Note: the PDK is modified. The flow below ran on ASAP7 with modified .lib files, in which the cells' delays, pin capacitances and power were randomly rescaled. The results are therefore not those of the original ASAP7. The other PDK files (.lef, .gds, wire RC) are unchanged.

===== src/rtl/or1200_ibarb_if.sv =====
// Bundle of requester, shared instruction bus and status signals for or1200_ibarb.
// slave: arbiter side; master: requesters / bus environment side.
interface or1200_ibarb_if;
    logic [31:0] f_adr_i;
    logic        f_cyc_i;
    logic        f_ack_o;
    logic        f_err_o;
    logic [31:0] d_adr_i;
    logic        d_cyc_i;
    logic        d_ack_o;
    logic        d_err_o;
    logic [31:0] b_adr_o;
    logic        b_cyc_o;
    logic [31:0] b_dat_i;
    logic        b_ack_i;
    logic        b_err_i;
    logic [3:0]  b_tag_i;
    logic [31:0] dat_o;
    logic [3:0]  tag_o;
    logic [1:0]  owner_o;

    modport slave (
        input  f_adr_i, f_cyc_i, d_adr_i, d_cyc_i,
        input  b_dat_i, b_ack_i, b_err_i, b_tag_i,
        output f_ack_o, f_err_o, d_ack_o, d_err_o,
        output b_adr_o, b_cyc_o, dat_o, tag_o, owner_o
    );

    modport master (
        output f_adr_i, f_cyc_i, d_adr_i, d_cyc_i,
        output b_dat_i, b_ack_i, b_err_i, b_tag_i,
        input  f_ack_o, f_err_o, d_ack_o, d_err_o,
        input  b_adr_o, b_cyc_o, dat_o, tag_o, owner_o
    );
endinterface


===== src/rtl/or1200_ibarb.sv =====
// Round-robin arbiter between fetch and debug requesters on a shared instruction bus.
// Optional bus watchdog: define OR1200_IBARB_TIMEOUT_EN.
module or1200_ibarb #(
    parameter logic [7:0] TIMEOUT_CYCLES = 8'd255
) (
    input  logic             clk,
    input  logic             rst,
    or1200_ibarb_if.slave    bus
);

    localparam int unsigned ADR_W = 32;
    localparam logic [3:0]  TAG_BE = 4'hb;

    typedef enum logic [1:0] {
        IDLE  = 2'b00,
        OWN_F = 2'b01,
        OWN_D = 2'b10
    } state_t;

    state_t r_state;
    state_t w_next;
    // Set when debug holds the turn on the next tie; clear after reset so fetch wins first.
    logic   r_last_d;
    logic   w_last_d_nxt;
    logic   w_timeout;

`ifdef OR1200_IBARB_TIMEOUT_EN
    logic [7:0] r_wdog;

    // Watchdog: cleared while idle, counts owned cycles that see no ack/err.
    always_ff @(posedge clk) begin
        if (rst) begin
            r_wdog <= 8'd0;
        end else if (r_state == IDLE) begin
            r_wdog <= 8'd0;
        end else if (!(bus.b_ack_i || bus.b_err_i)) begin
            r_wdog <= r_wdog + 8'd1;
        end
    end

    assign w_timeout = (r_state != IDLE) && (r_wdog == TIMEOUT_CYCLES);
`else
    assign w_timeout = 1'b0;
`endif

    always_ff @(posedge clk) begin
        if (rst) begin
            r_state  <= IDLE;
            r_last_d <= 1'b0;
        end else begin
            r_state  <= w_next;
            r_last_d <= w_last_d_nxt;
        end
    end

    always_comb begin
        w_next       = r_state;
        w_last_d_nxt = r_last_d;
        bus.b_cyc_o  = 1'b0;
        bus.b_adr_o  = ADR_W'(0);
        bus.f_ack_o  = 1'b0;
        bus.f_err_o  = 1'b0;
        bus.d_ack_o  = 1'b0;
        bus.d_err_o  = 1'b0;
        bus.dat_o    = bus.b_dat_i;
        bus.tag_o    = bus.b_tag_i;
        bus.owner_o  = r_state;

        unique case (r_state)
            IDLE: begin
                if (bus.f_cyc_i && bus.d_cyc_i) begin
                    if (r_last_d) begin
                        w_next       = OWN_D;
                        w_last_d_nxt = 1'b0;
                    end else begin
                        w_next       = OWN_F;
                        w_last_d_nxt = 1'b1;
                    end
                end else if (bus.f_cyc_i) begin
                    w_next       = OWN_F;
                    w_last_d_nxt = 1'b1;
                end else if (bus.d_cyc_i) begin
                    w_next       = OWN_D;
                    w_last_d_nxt = 1'b0;
                end
            end

            OWN_F: begin
                bus.b_adr_o = bus.f_adr_i & 32'hFFFF_FFFC;
                if (!bus.f_cyc_i) begin
                    w_next = IDLE;
                end else if (w_timeout) begin
                    bus.f_err_o = 1'b1;
                    bus.tag_o   = TAG_BE;
                    w_next      = IDLE;
                end else begin
                    bus.b_cyc_o = 1'b1;
                    bus.f_ack_o = bus.b_ack_i;
                    bus.f_err_o = bus.b_err_i & ~bus.b_ack_i;
                    if (bus.b_ack_i || bus.b_err_i) begin
                        w_next = IDLE;
                    end
                end
            end

            OWN_D: begin
                bus.b_adr_o = bus.d_adr_i & 32'hFFFF_FFFC;
                if (!bus.d_cyc_i) begin
                    w_next = IDLE;
                end else if (w_timeout) begin
                    bus.d_err_o = 1'b1;
                    bus.tag_o   = TAG_BE;
                    w_next      = IDLE;
                end else begin
                    bus.b_cyc_o = 1'b1;
                    bus.d_ack_o = bus.b_ack_i;
                    bus.d_err_o = bus.b_err_i & ~bus.b_ack_i;
                    if (bus.b_ack_i || bus.b_err_i) begin
                        w_next = IDLE;
                    end
                end
            end

            default: begin
                w_next = IDLE;
            end
        endcase
    end

endmodule


===== src/flat_wrapper.sv =====
// flat-port wrapper written by rule: the top's interface ports become plain ports
module or1200_ibarb_flat 
#(
    parameter logic [7:0] TIMEOUT_CYCLES = 8'd255
)
  (clk, rst, bus_f_adr_i, bus_f_cyc_i, bus_d_adr_i, bus_d_cyc_i, bus_b_dat_i, bus_b_ack_i, bus_b_err_i, bus_b_tag_i, bus_f_ack_o, bus_f_err_o, bus_d_ack_o, bus_d_err_o, bus_b_adr_o, bus_b_cyc_o, bus_dat_o, bus_tag_o, bus_owner_o);
  or1200_ibarb_if bus_i ();
  input  logic clk;
  input  logic rst;
  input wire logic [$bits(bus_i.f_adr_i)-1:0] bus_f_adr_i;
  input wire logic [$bits(bus_i.f_cyc_i)-1:0] bus_f_cyc_i;
  input wire logic [$bits(bus_i.d_adr_i)-1:0] bus_d_adr_i;
  input wire logic [$bits(bus_i.d_cyc_i)-1:0] bus_d_cyc_i;
  input wire logic [$bits(bus_i.b_dat_i)-1:0] bus_b_dat_i;
  input wire logic [$bits(bus_i.b_ack_i)-1:0] bus_b_ack_i;
  input wire logic [$bits(bus_i.b_err_i)-1:0] bus_b_err_i;
  input wire logic [$bits(bus_i.b_tag_i)-1:0] bus_b_tag_i;
  output wire logic [$bits(bus_i.f_ack_o)-1:0] bus_f_ack_o;
  output wire logic [$bits(bus_i.f_err_o)-1:0] bus_f_err_o;
  output wire logic [$bits(bus_i.d_ack_o)-1:0] bus_d_ack_o;
  output wire logic [$bits(bus_i.d_err_o)-1:0] bus_d_err_o;
  output wire logic [$bits(bus_i.b_adr_o)-1:0] bus_b_adr_o;
  output wire logic [$bits(bus_i.b_cyc_o)-1:0] bus_b_cyc_o;
  output wire logic [$bits(bus_i.dat_o)-1:0] bus_dat_o;
  output wire logic [$bits(bus_i.tag_o)-1:0] bus_tag_o;
  output wire logic [$bits(bus_i.owner_o)-1:0] bus_owner_o;
  assign bus_i.f_adr_i = bus_f_adr_i;
  assign bus_i.f_cyc_i = bus_f_cyc_i;
  assign bus_i.d_adr_i = bus_d_adr_i;
  assign bus_i.d_cyc_i = bus_d_cyc_i;
  assign bus_i.b_dat_i = bus_b_dat_i;
  assign bus_i.b_ack_i = bus_b_ack_i;
  assign bus_i.b_err_i = bus_b_err_i;
  assign bus_i.b_tag_i = bus_b_tag_i;
  assign bus_f_ack_o = bus_i.f_ack_o;
  assign bus_f_err_o = bus_i.f_err_o;
  assign bus_d_ack_o = bus_i.d_ack_o;
  assign bus_d_err_o = bus_i.d_err_o;
  assign bus_b_adr_o = bus_i.b_adr_o;
  assign bus_b_cyc_o = bus_i.b_cyc_o;
  assign bus_dat_o = bus_i.dat_o;
  assign bus_tag_o = bus_i.tag_o;
  assign bus_owner_o = bus_i.owner_o;
  or1200_ibarb #(.TIMEOUT_CYCLES(TIMEOUT_CYCLES)) u_core (.clk(clk), .rst(rst), .bus(bus_i));
endmodule

===== config.mk =====
export PLATFORM = asap7
export DESIGN_NAME = or1200_ibarb_flat
export DESIGN_NICKNAME = d
export VERILOG_FILES = /design/src/rtl/or1200_ibarb_if.sv /design/src/rtl/or1200_ibarb.sv /design/src/flat_wrapper.sv
export SDC_FILE = /design/constraint.sdc
export NUM_CORES = 1
export LEC_CHECK = 0
export ABC_CLOCK_PERIOD_IN_PS = 165
export BUFFER_PORTS_ARGS = -buffer_cell BUFx2_ASAP7_75t_R
export CORE_MARGIN = 0.75
export CORE_UTILIZATION = 32
export CORNER = TC
export DETAILED_ROUTE_END_ITERATION = 8
export GPL_TIMING_DRIVEN = 1
export PLACE_DENSITY = 0.9
export SLEW_MARGIN = 5
export SYNTH_ARGS = -nofsm -noshare
export SYNTH_HDL_FRONTEND = slang
export SYNTH_SLANG_ARGS = --single-unit
export TC_NLDM_LIB_FILES = /design/modified/asap7sc7p5t_AO_RVT_TT_nldm_211120.lib /design/modified/asap7sc7p5t_INVBUF_RVT_TT_nldm_220122.lib /design/modified/asap7sc7p5t_OA_RVT_TT_nldm_211120.lib /design/modified/asap7sc7p5t_SIMPLE_RVT_TT_nldm_211120.lib /design/modified/asap7sc7p5t_SEQ_RVT_TT_nldm_220123.lib

===== constraint.sdc =====
# times in ps, capacitances in fF
create_clock -name clk -period 165 [get_ports clk]
set_input_delay 8.25 -clock clk [delete_from_list [all_inputs] [get_ports clk]]
set_output_delay 8.25 -clock clk [all_outputs]
set_load 1 [all_outputs]

===== asap7_excerpts/config.mk =====
# Some lines of asap7/config.mk
# The design's config.mk overrides what is set with ?=.
export DONT_USE_CELLS          = *x1p*_ASAP7* *xp*_ASAP7*
export DONT_USE_CELLS          += SDF* ICG*
export PLACE_DENSITY ?= 0.60
export MIN_ROUTING_LAYER       ?= M2
export MIN_CLK_ROUTING_LAYER   ?= M4
export MAX_ROUTING_LAYER       ?= M7

===== asap7_excerpts/tech.lef =====
# Some lines of asap7/lef/asap7_tech_1x_201209.lef
LAYER M1
  TYPE ROUTING ;
  DIRECTION VERTICAL ;
  PITCH 0.036 ;
  WIDTH 0.018 ;
END M1
LAYER M2
  TYPE ROUTING ;
  DIRECTION HORIZONTAL ;
  WIDTH 0.018 ;
  PITCH 0.045 0.036 ;
END M2
LAYER M3
  TYPE ROUTING ;
  DIRECTION VERTICAL ;
  PITCH 0.036 ;
  WIDTH 0.018 ;
END M3
LAYER M4
  TYPE ROUTING ;
  DIRECTION HORIZONTAL ;
  PITCH 0.048 ;
  WIDTH 0.024 ;
END M4
LAYER M5
  TYPE ROUTING ;
  DIRECTION VERTICAL ;
  PITCH 0.048 ;
  WIDTH 0.024 ;
END M5
LAYER M6
  TYPE ROUTING ;
  DIRECTION HORIZONTAL ;
  PITCH 0.064 ;
  WIDTH 0.032 ;
END M6
LAYER M7
  TYPE ROUTING ;
  DIRECTION VERTICAL ;
  PITCH 0.064 ;
  WIDTH 0.032 ;
  TYPE ROUTING ;
  DIRECTION VERTICAL ;
END M7
# Some lines of asap7/lef/asap7sc7p5t_28_R_1x_220121a.lef
SITE asap7sc7p5t
  CLASS CORE ;
  SIZE 0.054 BY 0.270 ;
END asap7sc7p5t

===== asap7_excerpts/setRC.tcl =====
# Some lines of asap7/setRC.tcl
# kohm/um and fF/um, for estimates until the routed wires are extracted.
set_layer_rc -layer M2 -resistance 4.62311E-02 -capacitance 1.84542E-01
set_layer_rc -layer M3 -resistance 3.63251E-02 -capacitance 1.53955E-01
set_layer_rc -layer M4 -resistance 2.03083E-02 -capacitance 1.89434E-01
set_layer_rc -layer M5 -resistance 1.93005E-02 -capacitance 1.71593E-01
set_layer_rc -layer M6 -resistance 1.18619E-02 -capacitance 1.76146E-01
set_layer_rc -layer M7 -resistance 1.25311E-02 -capacitance 1.47030E-01
set_wire_rc -signal -resistance 3.23151E-02 -capacitance 1.73323E-01
set_wire_rc -clock -resistance 5.13971E-02 -capacitance 1.44549E-01

===== asap7_excerpts/modified/cells.lib =====
/* modified .lib (not the original values) */
/* Excerpt of the modified library that the flow read. It holds, for a selection of cell families,
   the type with the most instances after synthesis (run 1). It also covers part of the worst setup
   path after synthesis (run 1). Some of that path's arcs have their delay table, with only the
   index points near the path's slews and loads. Where several tables fit an arc's edges, the
   slowest sets its delay; tables that set no delay on this path are left out. The other tables are
   samples, cut to their first index points. All files have the units and conditions of the first.
   Other cells, attributes and tables are omitted. */
/* /design/modified/asap7sc7p5t_AO_RVT_TT_nldm_211120.lib (modified) */
library (asap7sc7p5t_AO_RVT_TT_nldm_211120) {
  delay_model : table_lookup;
  capacitive_load_unit (1,ff);
  leakage_power_unit : "1pW";
  time_unit : "1ps";
  voltage_unit : "1V";
  nom_voltage : 0.7;
  lu_table_template (delay_template_7x7_x1) {
    variable_1 : input_net_transition;
    variable_2 : total_output_net_capacitance;
  }
  power_lut_template (power_template_7x7_x1) {
    variable_1 : input_transition_time;
    variable_2 : total_output_net_capacitance;
  }
  cell (AO22x2_ASAP7_75t_R) {
    area : 0.1458;
    leakage_power () {
      value : 507.164;
    }
    pin (Y) {
      direction : output;
      function : "(A1 * A2) + (B1 * B2)";
      timing () {
        related_pin : "B1";
        timing_sense : positive_unate;
        timing_type : combinational;
        when : "(!A1 * A2 * B2)";
        cell_fall (delay_template_7x7_x1) {
          index_1 ("10, 20");
          index_2 ("1.44, 2.88");
          values ( \
            "29.2785, 32.9896", \
            "32.402, 36.1283" \
          );
        }
      }
      internal_power () {
        related_pin : "B2";
        when : "(!A1 * !A2 * B1)";
        rise_power (power_template_7x7_x1) {
          index_1 ("5, 10, 20");
          index_2 ("1.44, 2.88");
          values ( \
            "0.16327, 0.171249", \
            "0.159463, 0.166901", \
            "0.150646, 0.157914" \
          );
        }
      }
    }
    pin (A1) {
      direction : input;
      capacitance : 0.357136;
    }
    pin (A2) {
      direction : input;
      capacitance : 0.391075;
    }
    pin (B1) {
      direction : input;
      capacitance : 0.382276;
    }
    pin (B2) {
      direction : input;
      capacitance : 0.409424;
    }
  }
}
/* /design/modified/asap7sc7p5t_INVBUF_RVT_TT_nldm_220122.lib (modified) */
library (asap7sc7p5t_INVBUF_RVT_TT_nldm_211120) {
  lu_table_template (delay_template_7x7_x1) {
    variable_1 : input_net_transition;
    variable_2 : total_output_net_capacitance;
  }
  power_lut_template (power_template_7x7_x1) {
    variable_1 : input_transition_time;
    variable_2 : total_output_net_capacitance;
  }
  cell (BUFx2_ASAP7_75t_R) {
    area : 0.0729;
    leakage_power () {
      value : 319.237;
    }
    pin (Y) {
      direction : output;
      function : "A";
      internal_power () {
        related_pin : "A";
        rise_power (power_template_7x7_x1) {
          index_1 ("5, 10");
          index_2 ("1.44, 2.88, 5.76");
          values ( \
            "0.184221, 0.19303, 0.200986", \
            "0.180357, 0.188435, 0.197444" \
          );
        }
      }
    }
    pin (A) {
      direction : input;
      capacitance : 0.470166;
    }
  }
  cell (BUFx4f_ASAP7_75t_R) {
    area : 0.11664;
    pin (Y) {
      direction : output;
      function : "A";
      timing () {
        related_pin : "A";
        timing_sense : positive_unate;
        timing_type : combinational;
        cell_fall (delay_template_7x7_x1) {
          index_1 ("5, 10");
          index_2 ("2.88, 5.76, 11.52");
          values ( \
            "19.1385, 22.4404, 28.1067", \
            "21.1113, 24.306, 29.9965" \
          );
        }
      }
    }
    pin (A) {
      direction : input;
      capacitance : 0.883687;
    }
  }
  cell (BUFx6f_ASAP7_75t_R) {
    area : 0.1458;
    pin (Y) {
      direction : output;
      function : "A";
      timing () {
        related_pin : "A";
        timing_sense : positive_unate;
        timing_type : combinational;
        cell_fall (delay_template_7x7_x1) {
          index_1 ("10, 20, 40");
          index_2 ("2.88, 5.76");
          values ( \
            "19.2775, 21.7305", \
            "23.1738, 25.592", \
            "29.7283, 32.2665" \
          );
        }
      }
    }
    pin (A) {
      direction : input;
      capacitance : 1.05853;
    }
  }
  cell (INVx1_ASAP7_75t_R) {
    area : 0.04374;
    leakage_power () {
      value : 68.0412;
    }
    pin (Y) {
      direction : output;
      function : "!A";
    }
    pin (A) {
      direction : input;
      capacitance : 0.458747;
    }
  }
  cell (INVx3_ASAP7_75t_R) {
    area : 0.0729;
    pin (Y) {
      direction : output;
      function : "!A";
      timing () {
        related_pin : "A";
        timing_sense : negative_unate;
        timing_type : combinational;
        cell_fall (delay_template_7x7_x1) {
          index_1 ("10, 20, 40, 80");
          index_2 ("1.44, 2.88");
          values ( \
            "3.92268, 5.09083", \
            "5.1155, 6.70256", \
            "6.64998, 8.85848", \
            "8.58727, 11.6661" \
          );
        }
      }
    }
    pin (A) {
      direction : input;
      capacitance : 1.30748;
    }
  }
}
/* /design/modified/asap7sc7p5t_OA_RVT_TT_nldm_211120.lib (modified) */
library (asap7sc7p5t_OA_RVT_TT_nldm_211120) {
  lu_table_template (delay_template_7x7_x1) {
    variable_1 : input_net_transition;
    variable_2 : total_output_net_capacitance;
  }
  cell (OAI21x1_ASAP7_75t_R) {
    area : 0.11664;
    leakage_power () {
      value : 224.136;
    }
    pin (Y) {
      direction : output;
      function : "(!A1 * !A2) + (!B)";
      timing () {
        related_pin : "A1";
        timing_sense : negative_unate;
        timing_type : combinational;
        cell_rise (delay_template_7x7_x1) {
          index_1 ("5, 10");
          index_2 ("0.72, 1.44, 2.88");
          values ( \
            "11.5714, 14.7632, 21.0977", \
            "13.2704, 16.4942, 22.8687" \
          );
        }
      }
    }
    pin (A1) {
      direction : input;
      capacitance : 0.789804;
    }
    pin (A2) {
      direction : input;
      capacitance : 0.676273;
    }
    pin (B) {
      direction : input;
      capacitance : 0.88799;
    }
  }
}
/* /design/modified/asap7sc7p5t_SIMPLE_RVT_TT_nldm_211120.lib (modified) */
library (asap7sc7p5t_SIMPLE_RVT_TT_nldm_211120) {
  lu_table_template (delay_template_7x7_x1) {
    variable_1 : input_net_transition;
    variable_2 : total_output_net_capacitance;
  }
  cell (AND2x4_ASAP7_75t_R) {
    area : 0.1458;
    leakage_power () {
      value : 629.103;
    }
    pin (Y) {
      direction : output;
      function : "(A * B)";
      timing () {
        related_pin : "B";
        timing_sense : positive_unate;
        timing_type : combinational;
        cell_fall (delay_template_7x7_x1) {
          index_1 ("5, 10, 20");
          index_2 ("2.88, 5.76");
          values ( \
            "15.7519, 18.3595", \
            "17.1597, 19.7959", \
            "20.2834, 22.9139" \
          );
        }
      }
    }
    pin (A) {
      direction : input;
      capacitance : 0.900082;
    }
    pin (B) {
      direction : input;
      capacitance : 0.868047;
    }
  }
  cell (NOR2x1_ASAP7_75t_R) {
    area : 0.08748;
    leakage_power () {
      value : 115.709;
    }
    pin (Y) {
      direction : output;
      function : "(!A * !B)";
      timing () {
        related_pin : "A";
        timing_sense : negative_unate;
        timing_type : combinational;
        cell_rise (delay_template_7x7_x1) {
          index_1 ("5, 10");
          index_2 ("0.72, 1.44");
          values ( \
            "9.4011, 12.243", \
            "10.9242, 13.7885" \
          );
        }
      }
    }
    pin (A) {
      direction : input;
      capacitance : 0.821115;
    }
    pin (B) {
      direction : input;
      capacitance : 0.834088;
    }
  }
  cell (TIELOx1_ASAP7_75t_R) {
    area : 0.04374;
    leakage_power () {
      value : 2.45027;
    }
    pin (L) {
      direction : output;
      function : "0";
    }
  }
}
/* /design/modified/asap7sc7p5t_SEQ_RVT_TT_nldm_220123.lib (modified) */
library (asap7sc7p5t_SEQ_RVT_TT_nldm_220123) {
  lu_table_template (delay_template_7x7) {
    variable_1 : input_net_transition;
    variable_2 : total_output_net_capacitance;
  }
  power_lut_template (passive_power_template_7x1) {
    variable_1 : input_transition_time;
  }
  cell (DFFHQNx1_ASAP7_75t_R) {
    area : 0.2916;
    leakage_power () {
      value : 346.903;
    }
    pin (QN) {
      direction : output;
      function : "IQN";
      timing () {
        related_pin : "CLK";
        timing_sense : non_unate;
        timing_type : rising_edge;
        cell_rise (delay_template_7x7) {
          index_1 ("5, 10");
          index_2 ("0.72, 1.44, 2.88");
          values ( \
            "29.0691, 32.0903, 37.0108", \
            "30.139, 33.1636, 38.0852" \
          );
        }
      }
    }
    pin (CLK) {
      direction : input;
      capacitance : 0.455747;
      internal_power () {
        when : "(!D * !QN)";
        fall_power (passive_power_template_7x1) {
          index_1 ("5, 10, 20");
          values ( \
            "0.877971, 0.87272, 0.863694" \
          );
        }
      }
    }
    pin (D) {
      direction : input;
      capacitance : 0.536469;
    }
    ff (IQN,IQNN) {
      clocked_on : "CLK";
      next_state : "!D";
    }
  }
}

# results with the modified .lib
# [Yosys cells after proc, flatten, opt, wreduce, memory -nomap -nowiden]
# Cells that the tools add are included.
[word_totals] regBits=3 output_inout_bits=75 memories=0 in_bits=106 elab_cells=36 latchBits=0 ramBits=0 rom_bits=0
[classes] n_bitwise=2 mux=24 n_mul=0 magnitude_cmp=0 n_addsub=0 div=0 shift=0 eq_ne=3 reduce_logical=5
[ops] cell="$pmux W32 S2" count=1
[ops] cell="$mux W1" count=14
[ops] cell="$mux W2" count=7
[ops] cell="$pmux W2 S3" count=1
[ops] cell="$ne A4 B3 Y1 const B" count=1
[ops] cell="$reduce_bool A3 Y1" count=1
[ops] cell="$eq A2 B1 Y1 const B" count=1
[ops] cell="$eq A2 B2 Y1 const B" count=1
[ops] cell="$logic_not A2 Y1" count=1
[ops] cell="$pmux W1 S2" count=1
[ops] cell="$reduce_and A2 Y1" count=1
[ops] cell="$and A1 B1 Y1" count=1
[ops] cell="$logic_and A1 B1 Y1" count=1
[ops] cell="$logic_or A1 B1 Y1" count=1
[ops] cell="$not A1 Y1" count=1

# [Depth between registers and ports, before layout]
# Gate-level depths: netlist (run 1).
[depth] depth_word=4 ltp_mapped=5 depth_no_buf=4

# [Worst setup path after synthesis (run 1)]
# OpenSTA, ideal clock, no wires.
[synth_timing] kind="reg-to-output" from="register u_core.r_state[0], in the netlist u_core.bus.owner_o[0]" to="output bus_b_adr_o[10]" path_stages_with_launch=6 required_ps=156.8 setup_slack_ps=29.9 t_arrival_ps=126.9 cell_sequence="DFFHQNx1 > INVx3 > AND2x4 > BUFx4f > AO22x2 > BUFx6f"
[synth_between] elab_chain_len=2
[synth_lines] item="from (decl)" line="or1200_ibarb.sv:20" text="state_t r_state;"
[synth_lines] item="from (signal assigned)" line="or1200_ibarb.sv:51" text="r_state <= w_next;"
[synth_lines] item="$eq A2 B2 Y1 or $eq A2 B1 Y1 (tied branches)" line="or1200_ibarb.sv:69" text="unique case (r_state)"
[synth_lines] item="$pmux W32 S2 (*)" line="or1200_ibarb.sv:69"
[synth_lines] item="to (decl)" line="flat_wrapper.sv:22" text="output wire logic [$bits(bus_i.b_adr_o)-1:0] bus_b_adr_o;"
# Every way passes the cells marked *; elsewhere a longest branch is shown, timed or not.

# [Worst setup path after layout (run 1)]
[layout_timing] from="register u_core.r_state[0], in the netlist u_core.bus.owner_o[0]" to="output bus_b_adr_o[24]"
# Same word-level chain as after synthesis.

# [Cells and area after synthesis (run 1), for the excerpt's cell types]
[synth_cell_usage] cell_type="BUFx2" count=42 area_um2=3.062
[synth_cell_usage] cell_type="AO22x2" count=27 area_um2=3.937
[synth_cell_usage] cell_type="BUFx6f" count=23 area_um2=3.353
[synth_cell_usage] cell_type="AND2x4" count=4 area_um2=0.583
[synth_cell_usage] cell_type="DFFHQNx1" count=3 area_um2=0.875
[synth_cell_usage] cell_type="INVx1" count=3 area_um2=0.131
[synth_cell_usage] cell_type="BUFx4f" count=2 area_um2=0.233
[synth_cell_usage] cell_type="NOR2x1" count=2 area_um2=0.175
[synth_cell_usage] cell_type="INVx3" count=2 area_um2=0.146
[synth_cell_usage] cell_type="OAI21x1" count=1 area_um2=0.117
[synth_cell_usage] cell_type="TIELOx1" count=1 area_um2=0.044
[synth_cell_usage] cell_type="other types (10)" count=24 area_um2=2.610
[synth_cell_usage] cell_type="all cells" count=134 area_um2=15.265

# [Worst setup path after synthesis (run 1), arc by arc]
# OpenSTA, ideal clock, no wires.
[synth_path_start] kind="reg-to-output" launch_clock_arrival_ps=0.0
[synth_path_arcs] cell_type="DFFHQNx1" arc="CLK->QN" edges="rise->rise" input_transition_ps=0.0 load_fF=2.64 arc_delay_ps=35.1
[synth_path_arcs] cell_type="INVx3" arc="A->Y" edges="rise->fall" input_transition_ps=21.7 load_fF=1.87 arc_delay_ps=5.7
[synth_path_arcs] cell_type="AND2x4" arc="B->Y" edges="fall->fall" input_transition_ps=5.9 load_fF=3.92 arc_delay_ps=17.0
[synth_path_arcs] cell_type="BUFx4f" arc="A->Y" edges="fall->fall" input_transition_ps=9.9 load_fF=3.76 arc_delay_ps=22.1
[synth_path_arcs] cell_type="AO22x2" arc="B1->Y" edges="fall->fall" input_transition_ps=12.0 load_fF=1.06 arc_delay_ps=28.9
[synth_path_arcs] cell_type="BUFx6f" arc="A->Y" edges="fall->fall" input_transition_ps=11.0 load_fF=1.00 arc_delay_ps=18.1
[synth_capture] t_arrival_ps=126.9 required_ps=156.8 setup_slack_ps=29.9

# results with the modified .lib
==> results_dict.tcl, run 1 <==
set metrics [dict create \
    syn_inst 134 \
    postRouteAntennaNets 0 \
    final_nets 280 \
    fill_cells 249 \
    portBuffers 102 \
    hpwl_um 308 \
    period_needed_ps 171 \
    final_cell_mix "71 x BUFx2, 35 x BUFx3, 30 x AO22x2" \
    wl_per_cell_um 1.98 \
    setup_viol 33 \
    violations "setup timing" \
    antenna_cells 0 \
    crit_path_start_kind "register" \
    numPlacedInstances 212 \
    drt_iter0_markers 10 \
    final_util 0.401 \
    report.final.slew_viol_count 0 \
    endpoint_kind "output pin" \
    grt_pass1_wl_um 628 \
    final_common_cell "BUFx2" \
    num_vias 1318 \
    finalWorstSetupSlack_ps -5.56 \
    htree_levels 1 \
    chipWidth_um 8.41 \
    cp_data_required_time_ps 157 \
    relSlewSlack 0.908 \
    criticalPathCategory "reg2out" \
    min_path_type "in2reg" \
    fmax_ghz 5.86 \
    gp_routability_congestion 0.518 \
    regArea_um2 0.904 \
    holdWs_ps 4.65 \
    firstDrtPassIters 4 \
    cts_tree "done" \
    cts_setup_buffers 0 \
    dieHeight_um 8.41 \
    hold_viol 0 \
    fin_setup_tns_ps -98.5 \
    core_area_um2 46.3 \
    critPathArrivalTime_ps 162 \
    wirelength_um 441 \
    crit_fanout 9 \
    avgSynthCellArea_um2 0.114 \
    cts_root_buf "BUFx2" \
    synth_seq_area_share 0.0573 \
    power.density_nw_per_um2 10500 \
    track_usage 0.0724 \
    cts.sinks 3 \
    grt_pass1_vias 1349 \
    dieArea_um2 70.7 \
    synth.distinct_cells 21 \
    syn_to_final_growth_pct 21.6 \
    period_share 1.03 \
    netlist_area_um2 15.3 \
    gr-total-overflow 0 \
    stdcell_count 223 \
    fin_skew_ps 1.18 \
    p_leak_nw 45.2 \
    ios 181 \
    drc 0 \
    rows 25 \
    rsz0062_at_grt "true" \
    worstMarginPinSlew_ps 29.5 \
    clock_latency_ps 37 \
    ir_worst_vdd_mv 1.68 \
    synth_top_area_frac 0.258 \
    status "finished, violations left" \
    maxCapViolations 0 \
    clock_path_buffers 2 \
    ys_ff_latch 3 \
    grt_start_max_net_pins 10 \
    cts.clk_slew.worst_paths_ps 10 \
    synth.largest_area_cell "AO22x2" \
    cts_made_buffers 3 \
    multiInputGateArea_um2 7.52 \
    synth_area_leaders "AO22x2 26%, BUFx6f 22%, BUFx2 20%, DFFHQNx1 5.7%, BUFx3 4.0%" \
    yosysWarningCount 1 \
    initial_core_util 0.330 \
    viasPerCell 5.91 \
    drive_gt1_frac 0.879 \
]
==> critical path: stages (launching register included) <==
cell and delay, ps:
DFFHQNx2 45, INVx4 8, AND2x6 22, AO22x2 28
BUFx3 20
==> flip-flops by register name, summed over array words and instances, names as in the netlist <==
signal and flops:
u_core.r_last_d 1, u_core.bus.owner_o 2
==> metrics by stage <==
step	cell area, um2	power, mW	setup WS, ps
2_1_floorplan	15.3	0.159	29.9
3_3_place_gp	16.7	0.142	27.8
4_1_cts	18.5	0.197	-6.60
3_5_place_dp	16.7	0.143	25.4
6_report	18.6	0.196	-5.56
5_1_grt	18.6	0.205	-11.4
==> timing repair <==
item	CTS	global route
pin swaps	1	12
gates resized for setup	45	1
setup endpoints to repair	35	35
gates cloned	6	0
hold buffers	1	0
endpoints found under the hold margin	1	0
==> report_power, final <==
part	switching [mW]	leakage, nW	internal, mW
registers	0.00388	1.18	0.0383
logic	0.0406	43.5	0.0816
clock network	0.0108	0.513	0.0203
==> layout make-up <==
type | count | area share
Multi-Input combinational cell | 56 | 0.405
Tap cell | 50 | 0.0786
Timing Repair Buffer | 103 | 0.432
Tie cell | 2 | 0.00471
Inverter | 5 | 0.0165
Sequential cell | 3 | 0.0487
Clock inverter | 1 | 0.00236
Clock buffer | 3 | 0.0118
==> routing by layer <==
metal  up-vias  GRT usage  routed length, um
M6           0     0.0250                  9
M2         600      0.141                152
M4          90     0.0403                 74
M1         482          -                  -
M5          28     0.0316                 41
M7           -          0                  0
M3         118      0.129                163
==> cells in the mapped netlist (all sizes together) <==
master and count:
BUF 75, AO22 31, AND2 5, INV 5, AND3 3, DFFHQN 3
AND4 2, AO32 2, AOI21 2, NOR2 2, AO21 1, OA21 1
OAI21 1, TIELO 1
==> logic make-up (layout without fill, tap and decap cells) <==
group                  count (synthesis)  count (layout)  share of synthesized area
AOI/OAI and AO/OA                     38              38                      0.343
buffers and inverters                 80             112                      0.511
DFF                                    3               3                     0.0573
other                                  1               2                    0.00287
and+or+nand+nor                       12              18                     0.0860
==> final timing paths <==
check | cells past startpoint | slack, ps | startpoint | to
worst max-delay path | 4 | -6 | u_core.bus.owner_o[0] | bus_b_adr_o[24]
worst min-delay path | 3 | 5 | rst | u_core.r_last_d
worst max register to register | 4 | 35 | u_core.bus.owner_o[1] | u_core.bus.owner_o[1]
worst min register to register | 3 | 54 | u_core.r_last_d | u_core.r_last_d
(Power assumes the default switching activity.)
==> inputs of run 2 (changes only) <==
--- a/config.mk
+++ b/config.mk
@@ -9,3 +9,3 @@
 export BUFFER_PORTS_ARGS = -buffer_cell BUFx2_ASAP7_75t_R
-export CORE_MARGIN = 0.75
+export CORE_MARGIN = 0.5
 export CORE_UTILIZATION = 32
--- a/constraint.sdc
+++ b/constraint.sdc
@@ -4,2 +4,2 @@
 set_output_delay 8.25 -clock clk [all_outputs]
-set_load 1 [all_outputs]
+set_load 5 [all_outputs]
# results with the modified .lib
==> results_dict.tcl, run 2 (synthesis gave the netlist of run 1 again) <==
set metrics [dict create \
    htree_levels 1 \
    drt_iter0_markers 8 \
    chipWidth_um 7.91 \
    dieHeight_um 7.91 \
    ir_worst_vdd_mv 1.95 \
    final_nets 281 \
    cts_root_buf "BUFx2" \
    criticalPathCategory "reg2out" \
    setup.worst_path.start "u_core.bus.owner_o[0]" \
    wl_per_cell_um 1.93 \
    maxCapViolations 0 \
    initial_core_util 0.330 \
    core_area_um2 46.3 \
    final_common_cell "BUFx2" \
    wirelength_um 433 \
    relSlewSlack 0.905 \
    num_vias 1325 \
    antenna_cells 0 \
    track_usage 0.0709 \
    final_cell_mix "71 x BUFx2, 35 x BUFx6f, 31 x AO22x2" \
    grt_start_max_net_pins 18 \
    clock_latency_ps 37 \
    drive_gt1_frac 0.885 \
    violations "setup timing" \
    r2r_start "u_core.bus.owner_o[1]" \
    cts_made_buffers 3 \
    rsz0062_at_grt "true" \
    fin_setup_tns_ps -234 \
    endpoint_kind "output pin" \
    cts_tree "done" \
    hpwl_um 273 \
    hold_viol 0 \
    final_util 0.447 \
    design_power_total_uw 260 \
    critPathArrivalTime_ps 167 \
    grt_pass1_wl_um 543 \
    p_leak_nw 58.7 \
    gr-total-overflow 0 \
    cts.sinks 3 \
    hold_start "rst" \
    dp_slack_ps 18.5 \
    cts.clk_slew.worst_paths_ps 11 \
    finalWorstSetupSlack_ps -10.2 \
    grt_pass1_vias 1314 \
    worstMarginPinSlew_ps 30.6 \
    drc 0 \
    report.final.slew_viol_count 0 \
    ios 181 \
    largest_reg_flops 2 \
    power.density_nw_per_um2 12600 \
    viasPerCell 5.92 \
    postRouteAntennaNets 0 \
    clock_path_buffers 2 \
    crit_path_start_kind "register" \
    setup_viol 35 \
    period_needed_ps 175 \
    cp_data_required_time_ps 157 \
    min_path_type "in2reg" \
    dieArea_um2 62.5 \
    fin_skew_ps 1.51 \
    firstDrtPassIters 4 \
    portBuffers 102 \
    status "finished, violations left" \
    fmax_ghz 5.71 \
    syn_to_final_growth_pct 35.6 \
    gp_routability_congestion 0.513 \
    rows 25 \
    period_share 1.06 \
    holdWs_ps 5.58 \
    crit_fanout 8 \
    cts_setup_buffers 0 \
]
run 2: metal layers:
metal | vias to the layer above | wire length [um] | track usage
M5 | 28 | 36 | 0.0219
M7 | - | 0 | 0
M4 | 89 | 66 | 0.0292
M6 | 0 | 10 | 0.0274
M1 | 485 | - | -
M3 | 131 | 192 | 0.152
M2 | 592 | 127 | 0.124
run 2: stage by stage:
step                instance area (um2)  std cells
detailed placement                 16.7        212
finish                             20.7        224
floorplan                          15.3        135
global route                       20.7        224
CTS                                19.8        219
global placement                   16.7        212
run 2: power breakdown:
group	leakage (nW)	internal, mW	switching [mW]
logic	57.0	0.106	0.0815
clock network	0.513	0.0203	0.0104
registers	1.18	0.0383	0.00401
run 2: worst paths after layout:
path | endpoint | slack (ps) | depth (start not counted)
hold reg to reg | u_core.r_last_d | 54 | 3
setup reg to reg | u_core.bus.owner_o[1] | 34 | 4
hold / removal | u_core.r_last_d | 6 | 3
setup / recovery | bus_f_err_o | -10 | 4
run 2: critical path, cell delays in order (launching register included):
cell,delay [ps]
DFFHQNx2,48
INVx4,9
AND2x4,21
AND4x1,29
BUFx6f,22
run 2: what timing repair did:
item                                    CTS  global route
hold buffers                              1             0
endpoints found under the setup margin   35            35
gates resized for setup                  97            15
gates cloned                              2             5
pin swaps                                12            11
endpoints found under the hold margin     1             0
run 2: area by class of cell:
cell class	instances	area [um2]
timing repair buffer	103	10.1
inverter	5	0.306
fill	241	25.6
sequential	3	0.904
clock buffer	3	0.219
clock inverter	1	0.0437
tap	50	1.46
multi-input combinational	57	7.63
tie	2	0.0875
